===== src/rtl/pipe_skid_reg.sv =====
// Two-entry skid stage that fully decouples in_ready from out_ready.
// out_data comes straight from the main register; in_ready depends only on the skid-valid flop and rst.
module pipe_skid_reg #(
  parameter int DATA_W       = 32,
  parameter bit CLR_ON_FLUSH = 1'b1
) (
  input  logic              clk,
  input  logic              rst,
  input  logic              in_valid,
  output logic              in_ready,
  input  logic [DATA_W-1:0] in_data,
  output logic              out_valid,
  input  logic              out_ready,
  output logic [DATA_W-1:0] out_data,
  input  logic              flush,
  output logic [1:0]        count
);

  typedef enum logic [1:0] {
    ST_EMPTY = 2'd0,
    ST_ONE   = 2'd1,
    ST_FULL  = 2'd2
  } state_t;

  state_t            r_state;
  state_t            w_state_nxt;
  logic              r_main_valid;
  logic              r_skid_valid;
  logic [1:0]        r_count;
  logic [DATA_W-1:0] r_main_data;
  logic [DATA_W-1:0] r_skid_data;

  logic w_in_xfer;
  logic w_out_xfer;
  logic w_ld_main_in;
  logic w_ld_main_skid;
  logic w_ld_skid_in;
  logic w_clr_data;

  function automatic logic [1:0] occupancy(input state_t st);
    case (st)
      ST_ONE:  occupancy = 2'd1;
      ST_FULL: occupancy = 2'd2;
      default: occupancy = 2'd0;
    endcase
  endfunction

  assign in_ready   = ~r_skid_valid & ~rst;
  assign out_valid  = r_main_valid;
  assign out_data   = r_main_data;
  assign count      = r_count;

  assign w_in_xfer  = in_valid & in_ready;
  assign w_out_xfer = r_main_valid & out_ready;

  // State register: valids and count are registered copies of the next state
  always_ff @(posedge clk or posedge rst) begin
    if (rst) begin
      r_state      <= ST_EMPTY;
      r_main_valid <= 1'b0;
      r_skid_valid <= 1'b0;
      r_count      <= 2'd0;
    end else begin
      r_state      <= w_state_nxt;
      r_main_valid <= (w_state_nxt != ST_EMPTY);
      r_skid_valid <= (w_state_nxt == ST_FULL);
      r_count      <= occupancy(w_state_nxt);
    end
  end

  // Next-state decode; flush overrides any transfer in the same cycle
  always_comb begin
    w_state_nxt = r_state;
    if (flush) begin
      w_state_nxt = ST_EMPTY;
    end else begin
      case (r_state)
        ST_EMPTY: if (w_in_xfer) w_state_nxt = ST_ONE;
        ST_ONE: begin
          if (w_in_xfer && !w_out_xfer)      w_state_nxt = ST_FULL;
          else if (!w_in_xfer && w_out_xfer) w_state_nxt = ST_EMPTY;
        end
        ST_FULL:  if (w_out_xfer) w_state_nxt = ST_ONE;
        default:  w_state_nxt = ST_EMPTY;
      endcase
    end
  end

  // Datapath load enables
  always_comb begin
    w_ld_main_in   = 1'b0;
    w_ld_main_skid = 1'b0;
    w_ld_skid_in   = 1'b0;
    w_clr_data     = flush & CLR_ON_FLUSH;
    if (!flush) begin
      case (r_state)
        ST_EMPTY: w_ld_main_in = w_in_xfer;
        ST_ONE: begin
          w_ld_main_in = w_in_xfer & w_out_xfer;
          w_ld_skid_in = w_in_xfer & ~w_out_xfer;
        end
        ST_FULL:  w_ld_main_skid = w_out_xfer;
        default: ;
      endcase
    end
  end

  always_ff @(posedge clk or posedge rst) begin
    if (rst) begin
      r_main_data <= '0;
      r_skid_data <= '0;
    end else if (w_clr_data) begin
      r_main_data <= '0;
      r_skid_data <= '0;
    end else begin
      if (w_ld_main_in)        r_main_data <= in_data;
      else if (w_ld_main_skid) r_main_data <= r_skid_data;
      if (w_ld_skid_in)        r_skid_data <= in_data;
    end
  end

endmodule


===== config.mk =====
export PLATFORM = ihp-sg13g2
export DESIGN_NAME = pipe_skid_reg
export DESIGN_NICKNAME = d
export VERILOG_FILES = /design/src/rtl/pipe_skid_reg.sv
export SDC_FILE = /design/constraint.sdc
export NUM_CORES = 1
export LEC_CHECK = 0
export BUFFER_PORTS_ARGS = -buffer_cell sg13g2_buf_2
export CAP_MARGIN = 25
export CELL_PAD_IN_SITES_DETAIL_PLACEMENT = 1
export CELL_PAD_IN_SITES_GLOBAL_PLACEMENT = 1
export CORE_ASPECT_RATIO = 1.5
export CORE_MARGIN = 25
export CORE_UTILIZATION = 44
export DETAILED_ROUTE_END_ITERATION = 6
export HOLD_SLACK_MARGIN = 0.05
export PLACE_DENSITY_LB_ADDON = 0.1
export SLEW_MARGIN = 25
export SYNTH_ARGS = -nofsm -noshare
export SYNTH_HDL_FRONTEND = slang
export SYNTH_SLANG_ARGS = --single-unit

===== constraint.sdc =====
create_clock -name clk -period 2.4 [get_ports clk]
set_clock_uncertainty 0.2 [all_clocks]
set_input_delay 0.36 -clock clk [delete_from_list [all_inputs] [get_ports clk]]
set_output_delay 0.36 -clock clk [all_outputs]
set_load 0.05 [all_outputs]

==> results of run 1 <==
-- worst reg2reg max path: cells and delay by family, from the launching register on --
family                 cells  stage delay, ns
AOI/OAI and AO/OA          2            0.18
buffers and inverters      2            0.32
DFF                        1            0.27
and+or+nand+nor            2            0.53
-- cell usage after synthesis (all sizes together) --
library cell	n	area (um^2)
a221oi	32	464
nor2b	2	18.1
a21o	1	12.7
nand2b	2	23.6
dfrbpq	67	3280
buf	32	321
nor3	2	18.1
nand2	99	831
a21oi	37	499
o21ai	1	9.07
nand4	1	10.9
and2	2	20.0
nor4	1	21.8
a22oi	31	336
inv	36	196
nor2	3	29.0
and3	1	12.7
-- kinds of logic (layout without fill, tap and decap cells) --
logic type,after synthesis,count (layout),share of synthesized area (%)
compound gates,102,102,21.6
simple gates,113,113,16.1
buf+inv,68,223,8.47
flops,67,67,53.8
-- worst paths after layout --
kind	start	cells past startpoint	to	slack, ns
setup / recovery	count[1]	6	out_data[28]	0.77
max in group asynchronous	rst	4	out_data[31]	1.24
min in group asynchronous	rst	2	out_valid	0.23
hold reg to reg	r_skid_data[30]	2	out_data[30]	0.10
hold / removal	in_data[11]	3	r_skid_data[11]	0.07
setup reg to reg	count[1]	6	out_data[28]	0.77
-- per-layer routing --
layer	part of all wire [%]	track usage, %	routed length, um
Metal2	60	21.1	8880
Metal3	37	9.36	5360
Metal4	2.8	0.545	405
Metal5	0.22	0	33
-- state kept, by name, indices dropped and copies added (netlist names) --
register	cells
out_data	32
r_skid_data	32
r_state	1
count	1
out_valid	1
-- per-stage QoR --
step / total power, W / utilization [%] / cell area [um^2] / setup slack, ns
2_1_floorplan: 0.00177 / - / 6110 / 0.461
3_3_place_gp: 0.00186 / 51.5 / 6880 / 0.686
3_5_place_dp: 0.00187 / 51.5 / 6880 / 0.605
4_1_cts: 0.00331 / 60.9 / 8140 / 0.737
5_1_grt: 0.00338 / 61.1 / 8160 / 0.611
6_report: 0.00329 / 61.1 / 8160 / 0.767
-- power breakdown --
part | total, W | switching, W | internal [W]
Sequential | 0.00159 | 0.0000170 | 0.00157
Clock | 0.00141 | 0.000397 | 0.00101
Combinational | 0.000293 | 0.000186 | 0.000107
Total | 0.00329 | 0.000600 | 0.00269
-- area by class of cell --
class	count	area (um^2)	share of cell area (%)
repair buffers	157	1550	19.0
inverters	36	196	2.40
clock buffers	17	749	9.19
flip-flops and latches	67	3280	40.2
clock inverters	13	70.8	0.867
multi-input cells	215	2310	28.3
-- cells in the final DEF (no fill, tap or decap), types with 2 or more instances in the layout --
master / n
buf_16: 16
nand2_1: 68
nor2_2: 2
buf_8: 2
a221oi_1: 32
dlygate4sd3_1: 28
nand2_2: 31
nor3_1: 2
nor2b_1: 2
inv_1: 49
buf_1: 50
a21oi_2: 30
a21oi_1: 7
dfrbpq_1: 67
buf_2: 78
a22oi_1: 31
==> qor.csv, run 1 <==
stage;metric;value;unit
job;cap_violations;0;
critical_path;cp-end-kind;register;
clock_network;clk_latency;0.29;ns
critical_path;crit_chain;nor2b_1, nand2_1, buf_2, buf_2, a22oi_1, a221oi_1;
route;drt_iter0_markers;178;
route;ant_nets;0;
synthesis;yosysWarnings;1;
sta;period_needed;1.63;ns
floorplan;die_y;194;um
sta;max_freq;0.612;GHz
power_and_ir_drop;p_leak;336;nW
critical_path;startpoint_type;register;
floorplan;num_io_pins;73;
synthesis;ys_seq_area_share;53.8;%
global_routing;antenna_found_initial;0;
route;drt_wl_total;14700;um
power_and_ir_drop;peakVddDrop;4990;uV
floorplan;row_count;37;
global_routing;grt_pass1_vias;3233;
route;vias;3035;
clock_network;cts_buffers;17;
route;via_per_inst;6.01;
worst_hold_path;worstHoldPathType;in -> reg;
floorplan;core_area;13400;um^2
synthesis;syn_area;6110;um^2
critical_path;critPathKind;reg -> reg;
synthesis;synthCells;350;
sta;rsz0062_at_grt;no;
critical_path;cp_common_cell;buf_2;
critical_path;worstPathArrival;1.59;ns
synthesis;synth.distinct_cells;25;
critical_path;slowest_delay;0.33;ns
sta;maxSlewViolCount;0;
synthesis;syn_nets;387;
sta;hold_slack;0.0651;ns
sta;setup_viol;0;
sta;tightestPinTransition;0.405;ns
route;drc;0;
floorplan;tapCellCount;0;
clock_network;h-tree-depth;4;
global_routing;grt.overflow.total;0;
placed_design;place_congestion;0.509;
layout;syn_to_final_growth;33.6;%
global_routing;grt_max_degree;17;
layout;instances_no_fill;505;
route;routedWlPerCell;29.1;um
global_routing;grt_use_total;7.33;%
power_and_ir_drop;power-per-cell-area;403;nW/um^2
floorplan;die_x;146;um
clock_network;clock_sink_count;67;
synthesis;syn_avg_cell_area;17.4;um^2
critical_path;cp_max_fo;8;
clock_network;cts_resized;0;
clock_network;ctsHoldBuffers;27;
layout;n_antenna_cell;0;
route;drt_pre_antenna_iters;4;
global_routing;grt_pass1_wl;22800;um
synthesis;ys_ff_latch;67;
placed_design;io_buffer_count;72;
sta;hold_viol;0;
critical_path;cp_slowest_cell;nand2_1;
clock_network;clk_pin_slew;0.03;ns
sta;setup_tns;0;ns
placed_design;post-dp-hpwl;11400;um
layout;fillers;862;
clock_network;cts_setup_buffers;0;
clock_network;cts-root-buf;buf_8;
run_status;violations;max-fanout violations;
run_status;outcome;finished with violations;
floorplan;initial_core_util;45.7;%
floorplan;dieArea;28400;um^2
critical_path;crit_family;simple AND/OR/NAND/NOR gates;
sta;drv_fanout;1;
clock_network;clock_path_buffers;2;
sta;min_period_over_period;68.1;%
critical_path;critical_path_required;2.36;ns
critical_path;path_buf_inv;2;
layout;layout-drive-gt1-share;32.1;%
layout;nNetsFinal;531;
clock_network;cts_tree;built;
placed_design;dp.cells;447;
sta;relSlewSlack;83.9;%
(Power assumes the default switching activity.)
==> inputs of run 2 (changes only) <==
CORE_UTILIZATION = 40   (was 44)
clock period = 1.4 ns   (was 2.4 ns; I/O delays follow)
==> run 2 against run 1 <==
The flow still finishes with violations (max-fanout violations); final area grew 4.6%; die area rose by 7.0%; worst setup slack lost 0.65 ns; combinational power up 83%; count of clock-buffer cells in the layout unchanged; non-clock buffer count increased by 12; sequential share of layout area shrank 1.7 points; power up 73%; routed wire length rose by 0.16%; hold slack improved by 0.034 ns; maximum frequency rose by 27%.
==> qor.csv, run 2 (synthesis results as in run 1) <==
stage;metric;value;unit;change
route;route.metal3.wl;5870;um;was 5360 um
critical_path;startpoint_type;register;;unchanged
clock_network;clock_path_buffers;2;;unchanged
route;routedWlPerCell;28.4;um;was 29.1 um
floorplan;num_io_pins;73;;unchanged
power_and_ir_drop;p_int;0.00465;W;was 0.00269 W
power_and_ir_drop;power-per-cell-area;669;nW/um^2;was 403 nW/um^2
global_routing;top_usage_layer;Metal2;;unchanged
sta;period_needed;1.28;ns;was 1.63 ns
clock_network;clk_pin_slew;0.03;ns;about the same
power_and_ir_drop;peakVddDrop;8930;uV;was 4990 uV
job;cap_violations;0;;unchanged
layout;syn_to_final_growth;39.7;%;was 33.6%
critical_path;crit_family;buffers and inverters;;was simple AND/OR/NAND/NOR gates
global_routing;grt_pass1_wl;23100;um;was 22,800 um
power_and_ir_drop;clkPwrFrac;42.8;%;about the same
global_routing;antenna_found_initial;0;;unchanged
clock_network;cts_buffers;17;;unchanged
sta;drv_fanout;1;;unchanged
global_routing;metal4_usage;0.0608;%;was 0.545%
route;metal4_length;240;um;was 405 um
critical_path;cp-startpoint;r_state[0];;was count[1]
placed_design;place_congestion;0.488;;was 0.509
critical_path;cp_max_fo;8;;unchanged
sta;tightestPinTransition;0.218;ns;was 0.405 ns
global_routing;grt_util_metal3;10.0;%;was 9.36%
floorplan;die_y;201;um;was 194 um
clock_network;clock_sink_count;67;;unchanged
placed_design;post-dp-hpwl;11000;um;was 11,400 um
clock_network;cts_tree;built;;unchanged
critical_path;critPathKind;reg -> reg;;unchanged
floorplan;initial_core_util;41.3;%;was 45.7%
layout;ff_latch_area;3280;um^2;about the same
global_routing;grt_util_metal2;19.0;%;was 21.1%
sta;min_period_over_period;91.7;%;was 68.1%
sta;hold_viol;0;;unchanged
run_status;violations;max-fanout violations;;unchanged
global_routing;grt_max_degree;17;;unchanged
critical_path;cp-end-kind;register;;unchanged
clock_network;clk_latency;0.29;ns;about the same
layout;nNetsFinal;543;;was 531
sta;maxSlewViolCount;0;;unchanged
route;wl_metal2;8590;um;was 8880 um
floorplan;dieArea;30400;um^2;was 28,400 um^2
global_routing;grt_pass1_vias;3379;;was 3,233
power_and_ir_drop;total_power;0.00571;W;was 0.00329 W
floorplan;tapCellCount;0;;unchanged
layout;layout-drive-gt1-share;38.3;%;was 32.1%
sta;rsz0062_at_grt;no;;unchanged
power_and_ir_drop;p_seq_share;47.8;%;was 48.3%
layout;final_cell_mix;buf_2 (93), nand2_1 (67), dfrbpq_1 (66);;was buf_2 (78), nand2_1 (68), dfrbpq_1 (67)
critical_path;critical_path_required;1.37;ns;was 2.36 ns
route;drc;0;;unchanged
critical_path;cp_slowest_cell;dfrbpq_1;;was nand2_1
sta;hold_slack;0.0990;ns;was 0.0651 ns
run_status;outcome;finished with violations;;unchanged
global_routing;grt_use_total;7.01;%;was 7.33%
power_and_ir_drop;p_leak;415;nW;was 336 nW
floorplan;core_area;14800;um^2;was 13,400 um^2
sta;relSlewSlack;91.3;%;was 83.9%
route;drt_pre_antenna_iters;4;;unchanged
critical_path;slowest_delay;0.27;ns;was 0.33 ns
clock_network;h-tree-depth;4;;unchanged
global_routing;grt.overflow.total;0;;unchanged
route;via_per_inst;5.88;;was 6.01
floorplan;die_x;151;um;was 146 um
critical_path;worstPathArrival;1.25;ns;was 1.59 ns
layout;fillers;930;;was 862
critical_path;path_buf_inv;4;;was 2
floorplan;row_count;39;;was 37
sta;max_freq;0.779;GHz;was 0.612 GHz
placed_design;io_buffer_count;72;;unchanged
route;drt_iter0_markers;158;;was 178
route;drt_wl_total;14700;um;about the same
layout;multi_input_area;2320;um^2;was 2310 um^2
power_and_ir_drop;combPwrFrac;9.4;%;was 8.9%
sta;setup_tns;0;ns;unchanged
worst_hold_path;worstHoldStart;r_skid_data[31];;was in_data[11]
critical_path;crit_chain;inv_1, nor4_2, buf_2, buf_8, buf_4, nand2_2, a21oi_2;;was nor2b_1, nand2_1, buf_2, buf_2, a22oi_1, a221oi_1
route;vias;3040;;was 3,035
worst_hold_path;worstHoldPathType;reg -> reg;;was in -> reg
critical_path;r2r_start;r_state[0];;was count[1]
layout;mostFrequentLayoutCell;buf_2;;unchanged
sta;setup_viol;0;;unchanged
layout;n_antenna_cell;0;;unchanged
power_and_ir_drop;p_sw_share;18.6;%;was 18.2%
clock_network;cts-root-buf;buf_8;;unchanged
route;ant_nets;0;;unchanged
power_and_ir_drop;netSwitchingPower;0.00106;W;was 0.000600 W
[run 2: metrics by stage]
step | setup WS [ns] | instance area [um^2] | std cells | util (%)
after global routing | 0.00236 | 8530 | 517 | 57.7
after global placement | 0.0416 | 7090 | 450 | 47.9
final | 0.116 | 8530 | 517 | 57.7
after CTS | 0.0233 | 8480 | 515 | 57.3
after detailed placement | 0.0227 | 7090 | 450 | 47.9
after floorplan | 0.0223 | 6110 | 350 | -
[run 2: worst min-delay path, delay by kind of cell (launching register included)]
family	cells	cell delay, ns
compound gates	1	0.05
flops	1	0.18
simple gates	1	0.04
[run 2: final timing paths]
kind / endpoint / slack (ns) / cells past startpoint
setup / recovery: r_skid_data[13] / 0.12 / 7
hold / removal: r_skid_data[31] / 0.1 / 2
setup reg to reg: r_skid_data[13] / 0.12 / 7
hold reg to reg: r_skid_data[31] / 0.1 / 2
max in group asynchronous: out_data[9] / 0.27 / 5
min in group asynchronous: r_skid_data[21] / 0.42 / 4
[run 2: cell type report]
cell class	instances	area share, %
flip-flops and latches	67	38.5
multi-input cells	215	27.1
repair buffers	169	22.5
clock buffers	17	8.78
inverters	36	2.32
clock inverters	13	0.829
[run 2: what timing repair did]
action	CTS	global route
gates resized for setup	0	6
hold buffers	35	1
hold endpoints to repair	70	1
endpoints found under the setup margin	0	33
setup buffers	0	1
[run 2: power groups by stage]
| stage | clock, W | sequential [W] | combinational (W) |
|---|---|---|---|
| 3_3_place_gp | 0 | 0.00275 | 0.000471 |
| 4_1_cts | 0.00247 | 0.00273 | 0.000538 |
| 3_5_place_dp | 0 | 0.00275 | 0.000476 |
| 2_1_floorplan | 0 | 0.00285 | 0.000179 |
| 5_1_grt | 0.00255 | 0.00273 | 0.000580 |
| 6_report | 0.00245 | 0.00273 | 0.000536 |
[run 2: metal layers]
layer   vias to the layer above  part of all wire (%)
Metal4                        0                   1.6
Metal5                        -                     0
Metal1                     1590                     -
Metal3                       34                    40
Metal2                     1416                    58
==> inputs of run 3 (changes only) <==
CELL_PAD_IN_SITES_DETAIL_PLACEMENT = 0   (was 1)
CORE_ASPECT_RATIO = unset   (was 1.5)
==> run 3 against run 2 <==
The flow still finishes with violations (max-fanout violations); first-iteration DRC count shrank 13%; count of clock-buffer cells in the layout stayed put; register-to-register slack got worse by 0.02 ns; cell count up 0.39%; critical path depth increased by 1; core utilization shrank 2.0 points; hold slack worse by 0.020 ns; sequential cell count is the same; critical endpoint is now out_data[11]; largest cell class unchanged.
==> qor.csv, run 3 (synthesis results as in run 1) <==
stage;metric;value;unit;change
global_routing;grt_pass1_wl;22400;um;was 23,100 um
global_routing;grt.overflow.total;0;;unchanged
route;ant_nets;0;;unchanged
floorplan;dieArea;30100;um^2;was 30,400 um^2
critical_path;r2r-end;out_data[15];;was r_skid_data[13]
sta;setup_tns;0;ns;unchanged
floorplan;core_area;14900;um^2;was 14,800 um^2
sta;setup_viol;0;;unchanged
route;vias;3041;;was 3,040
floorplan;initial_core_util;41.1;%;was 41.3%
route;routedWlPerCell;26.7;um;was 28.4 um
placed_design;io_buffer_count;72;;unchanged
layout;syn_to_final_growth;35.6;%;was 39.7%
clock_network;cts-root-buf;buf_4;;was buf_8
global_routing;antenna_found_initial;0;;unchanged
layout;nNetsFinal;545;;was 543
clock_network;clock_path_buffers;2;;unchanged
layout;instances_no_fill;519;;was 517
critical_path;worstPathArrival;1.32;ns;was 1.25 ns
power_and_ir_drop;power-per-cell-area;570;nW/um^2;was 669 nW/um^2
sta;hold_viol;0;;unchanged
layout;layout-drive-gt1-share;38.0;%;was 38.3%
critical_path;cp_max_fo;8;;unchanged
critical_path;cp-end-kind;register;;unchanged
worst_hold_path;worstHoldPathType;in -> reg;;was reg -> reg
clock_network;cts_tree;built;;unchanged
critical_path;r2r_slack;0.10;ns;was 0.12 ns
clock_network;clk_pin_slew;0.03;ns;about the same
critical_path;r2r_start;r_state[0];;unchanged
placed_design;post-dp-hpwl;10500;um;was 11,000 um
route;drt_pre_antenna_iters;4;;unchanged
route;via_per_inst;5.86;;was 5.88
power_and_ir_drop;peakVddDrop;21800;uV;was 8930 uV
layout;n_antenna_cell;0;;unchanged
power_and_ir_drop;p_leak;466;nW;was 415 nW
sta;hold_slack;0.0791;ns;was 0.0990 ns
layout;post-route-util;55.7;%;was 57.7%
sta;tightestPinTransition;0.221;ns;was 0.218 ns
route;drt_wl_total;13900;um;was 14,700 um
floorplan;die_x;174;um;was 151 um
clock_network;clock_sink_count;67;;unchanged
floorplan;tapCellCount;0;;unchanged
critical_path;crit_path_end;out_data[11];;was r_skid_data[13]
sta;relSlewSlack;91.2;%;was 91.3%
sta;min_period_over_period;94.8;%;was 91.7%
run_status;outcome;finished with violations;;unchanged
clock_network;h-tree-depth;4;;unchanged
clock_network;cts_buffers;17;;unchanged
critical_path;cp-startpoint;out_ready;;was r_state[0]
run_status;violations;max-fanout violations;;unchanged
sta;rsz0062_at_grt;no;;unchanged
floorplan;row_count;32;;was 39
sta;maxSlewViolCount;0;;unchanged
power_and_ir_drop;total_power;0.00472;W;was 0.00571 W
global_routing;grt_pass1_vias;3385;;was 3,379
sta;max_freq;0.754;GHz;was 0.779 GHz
critical_path;startpoint_type;primary input;;was register
job;cap_violations;0;;unchanged
clock_network;clk_latency;0.33;ns;was 0.29 ns
critical_path;rr_worst_depth;6;;was 7
route;drt_iter0_markers;137;;was 158
placed_design;place_congestion;0.481;;was 0.488
placed_design;dp.cells;452;;was 450
global_routing;grt_use_total;6.36;%;was 7.01%
layout;final_cell_mix;buf_2 (90), nand2_1 (67), dfrbpq_1 (67);;was buf_2 (93), nand2_1 (67), dfrbpq_1 (66)
floorplan;die_y;174;um;was 201 um
sta;drv_fanout;1;;unchanged
global_routing;grt_max_degree;17;;unchanged
layout;mostFrequentLayoutCell;buf_2;;unchanged
route;drc;0;;unchanged
sta;period_needed;1.33;ns;was 1.28 ns
floorplan;num_io_pins;73;;unchanged
critical_path;critical_path_required;1.39;ns;was 1.37 ns
critical_path;critPathKind;in -> reg;;was reg -> reg
## run 3: critical path: stages
cell and delay, ns:
dlygate4sd3_1 0.36, buf_2 0.08, and2_2 0.11, nand2_1 0.06, buf_2 0.13, buf_2 0.16
nand2_1 0.08, a221oi_1 0.13
## run 3: routing by layer
metal / vias up / routed length, um / track usage (%) / part of all wire (%)
Metal3: 38 / 6150 / 10.0 / 44
Metal1: 1595 / - / - / -
Metal2: 1406 / 7560 / 16.0 / 55
Metal5: - / 6 / 0 / 0.043
Metal4: 2 / 140 / 0.116 / 1.0
## run 3: cell type report
class                   count  area [um^2]
repair buffers            171         2030
clock buffers              17          392
multi-input cells         215         2310
fillers                   841         6580
inverters                  36          198
clock inverters            13         70.8
flip-flops and latches     67         3280
## run 3: how the worst min path moves through the flow
stage | end | start | depth (start not counted)
detailed placement | out_data[18] | out_data[18] | 2
global route | r_skid_data[3] | rst | 6
global placement | out_data[11] | out_data[11] | 2
finish | count[1] | rst | 5
floorplan | r_skid_data[30] | r_skid_data[30] | 2
CTS | r_state[0] | rst | 5
## run 3: where the power goes
part           internal [W]  switching (W)
registers           0.00269      0.0000281
logic              0.000232       0.000318
clock network      0.000888       0.000559
## run 3: per-stage QoR
step                setup slack [ns]  instance area [um^2]
finish                        0.0733                  8280
global route                 0.00369                  8280
CTS                           0.0350                  8250
detailed placement            0.0219                  7190
global placement              0.0503                  7190
floorplan                     0.0223                  6110
## run 3: repair_timing
| item | CTS | global route |
|---|---|---|
| hold buffers | 37 | 0 |
| setup endpoints to repair | 0 | 11 |
| gates resized for setup | 0 | 7 |
| endpoints found under the hold margin | 70 | 0 |
| setup buffers | 0 | 0 |
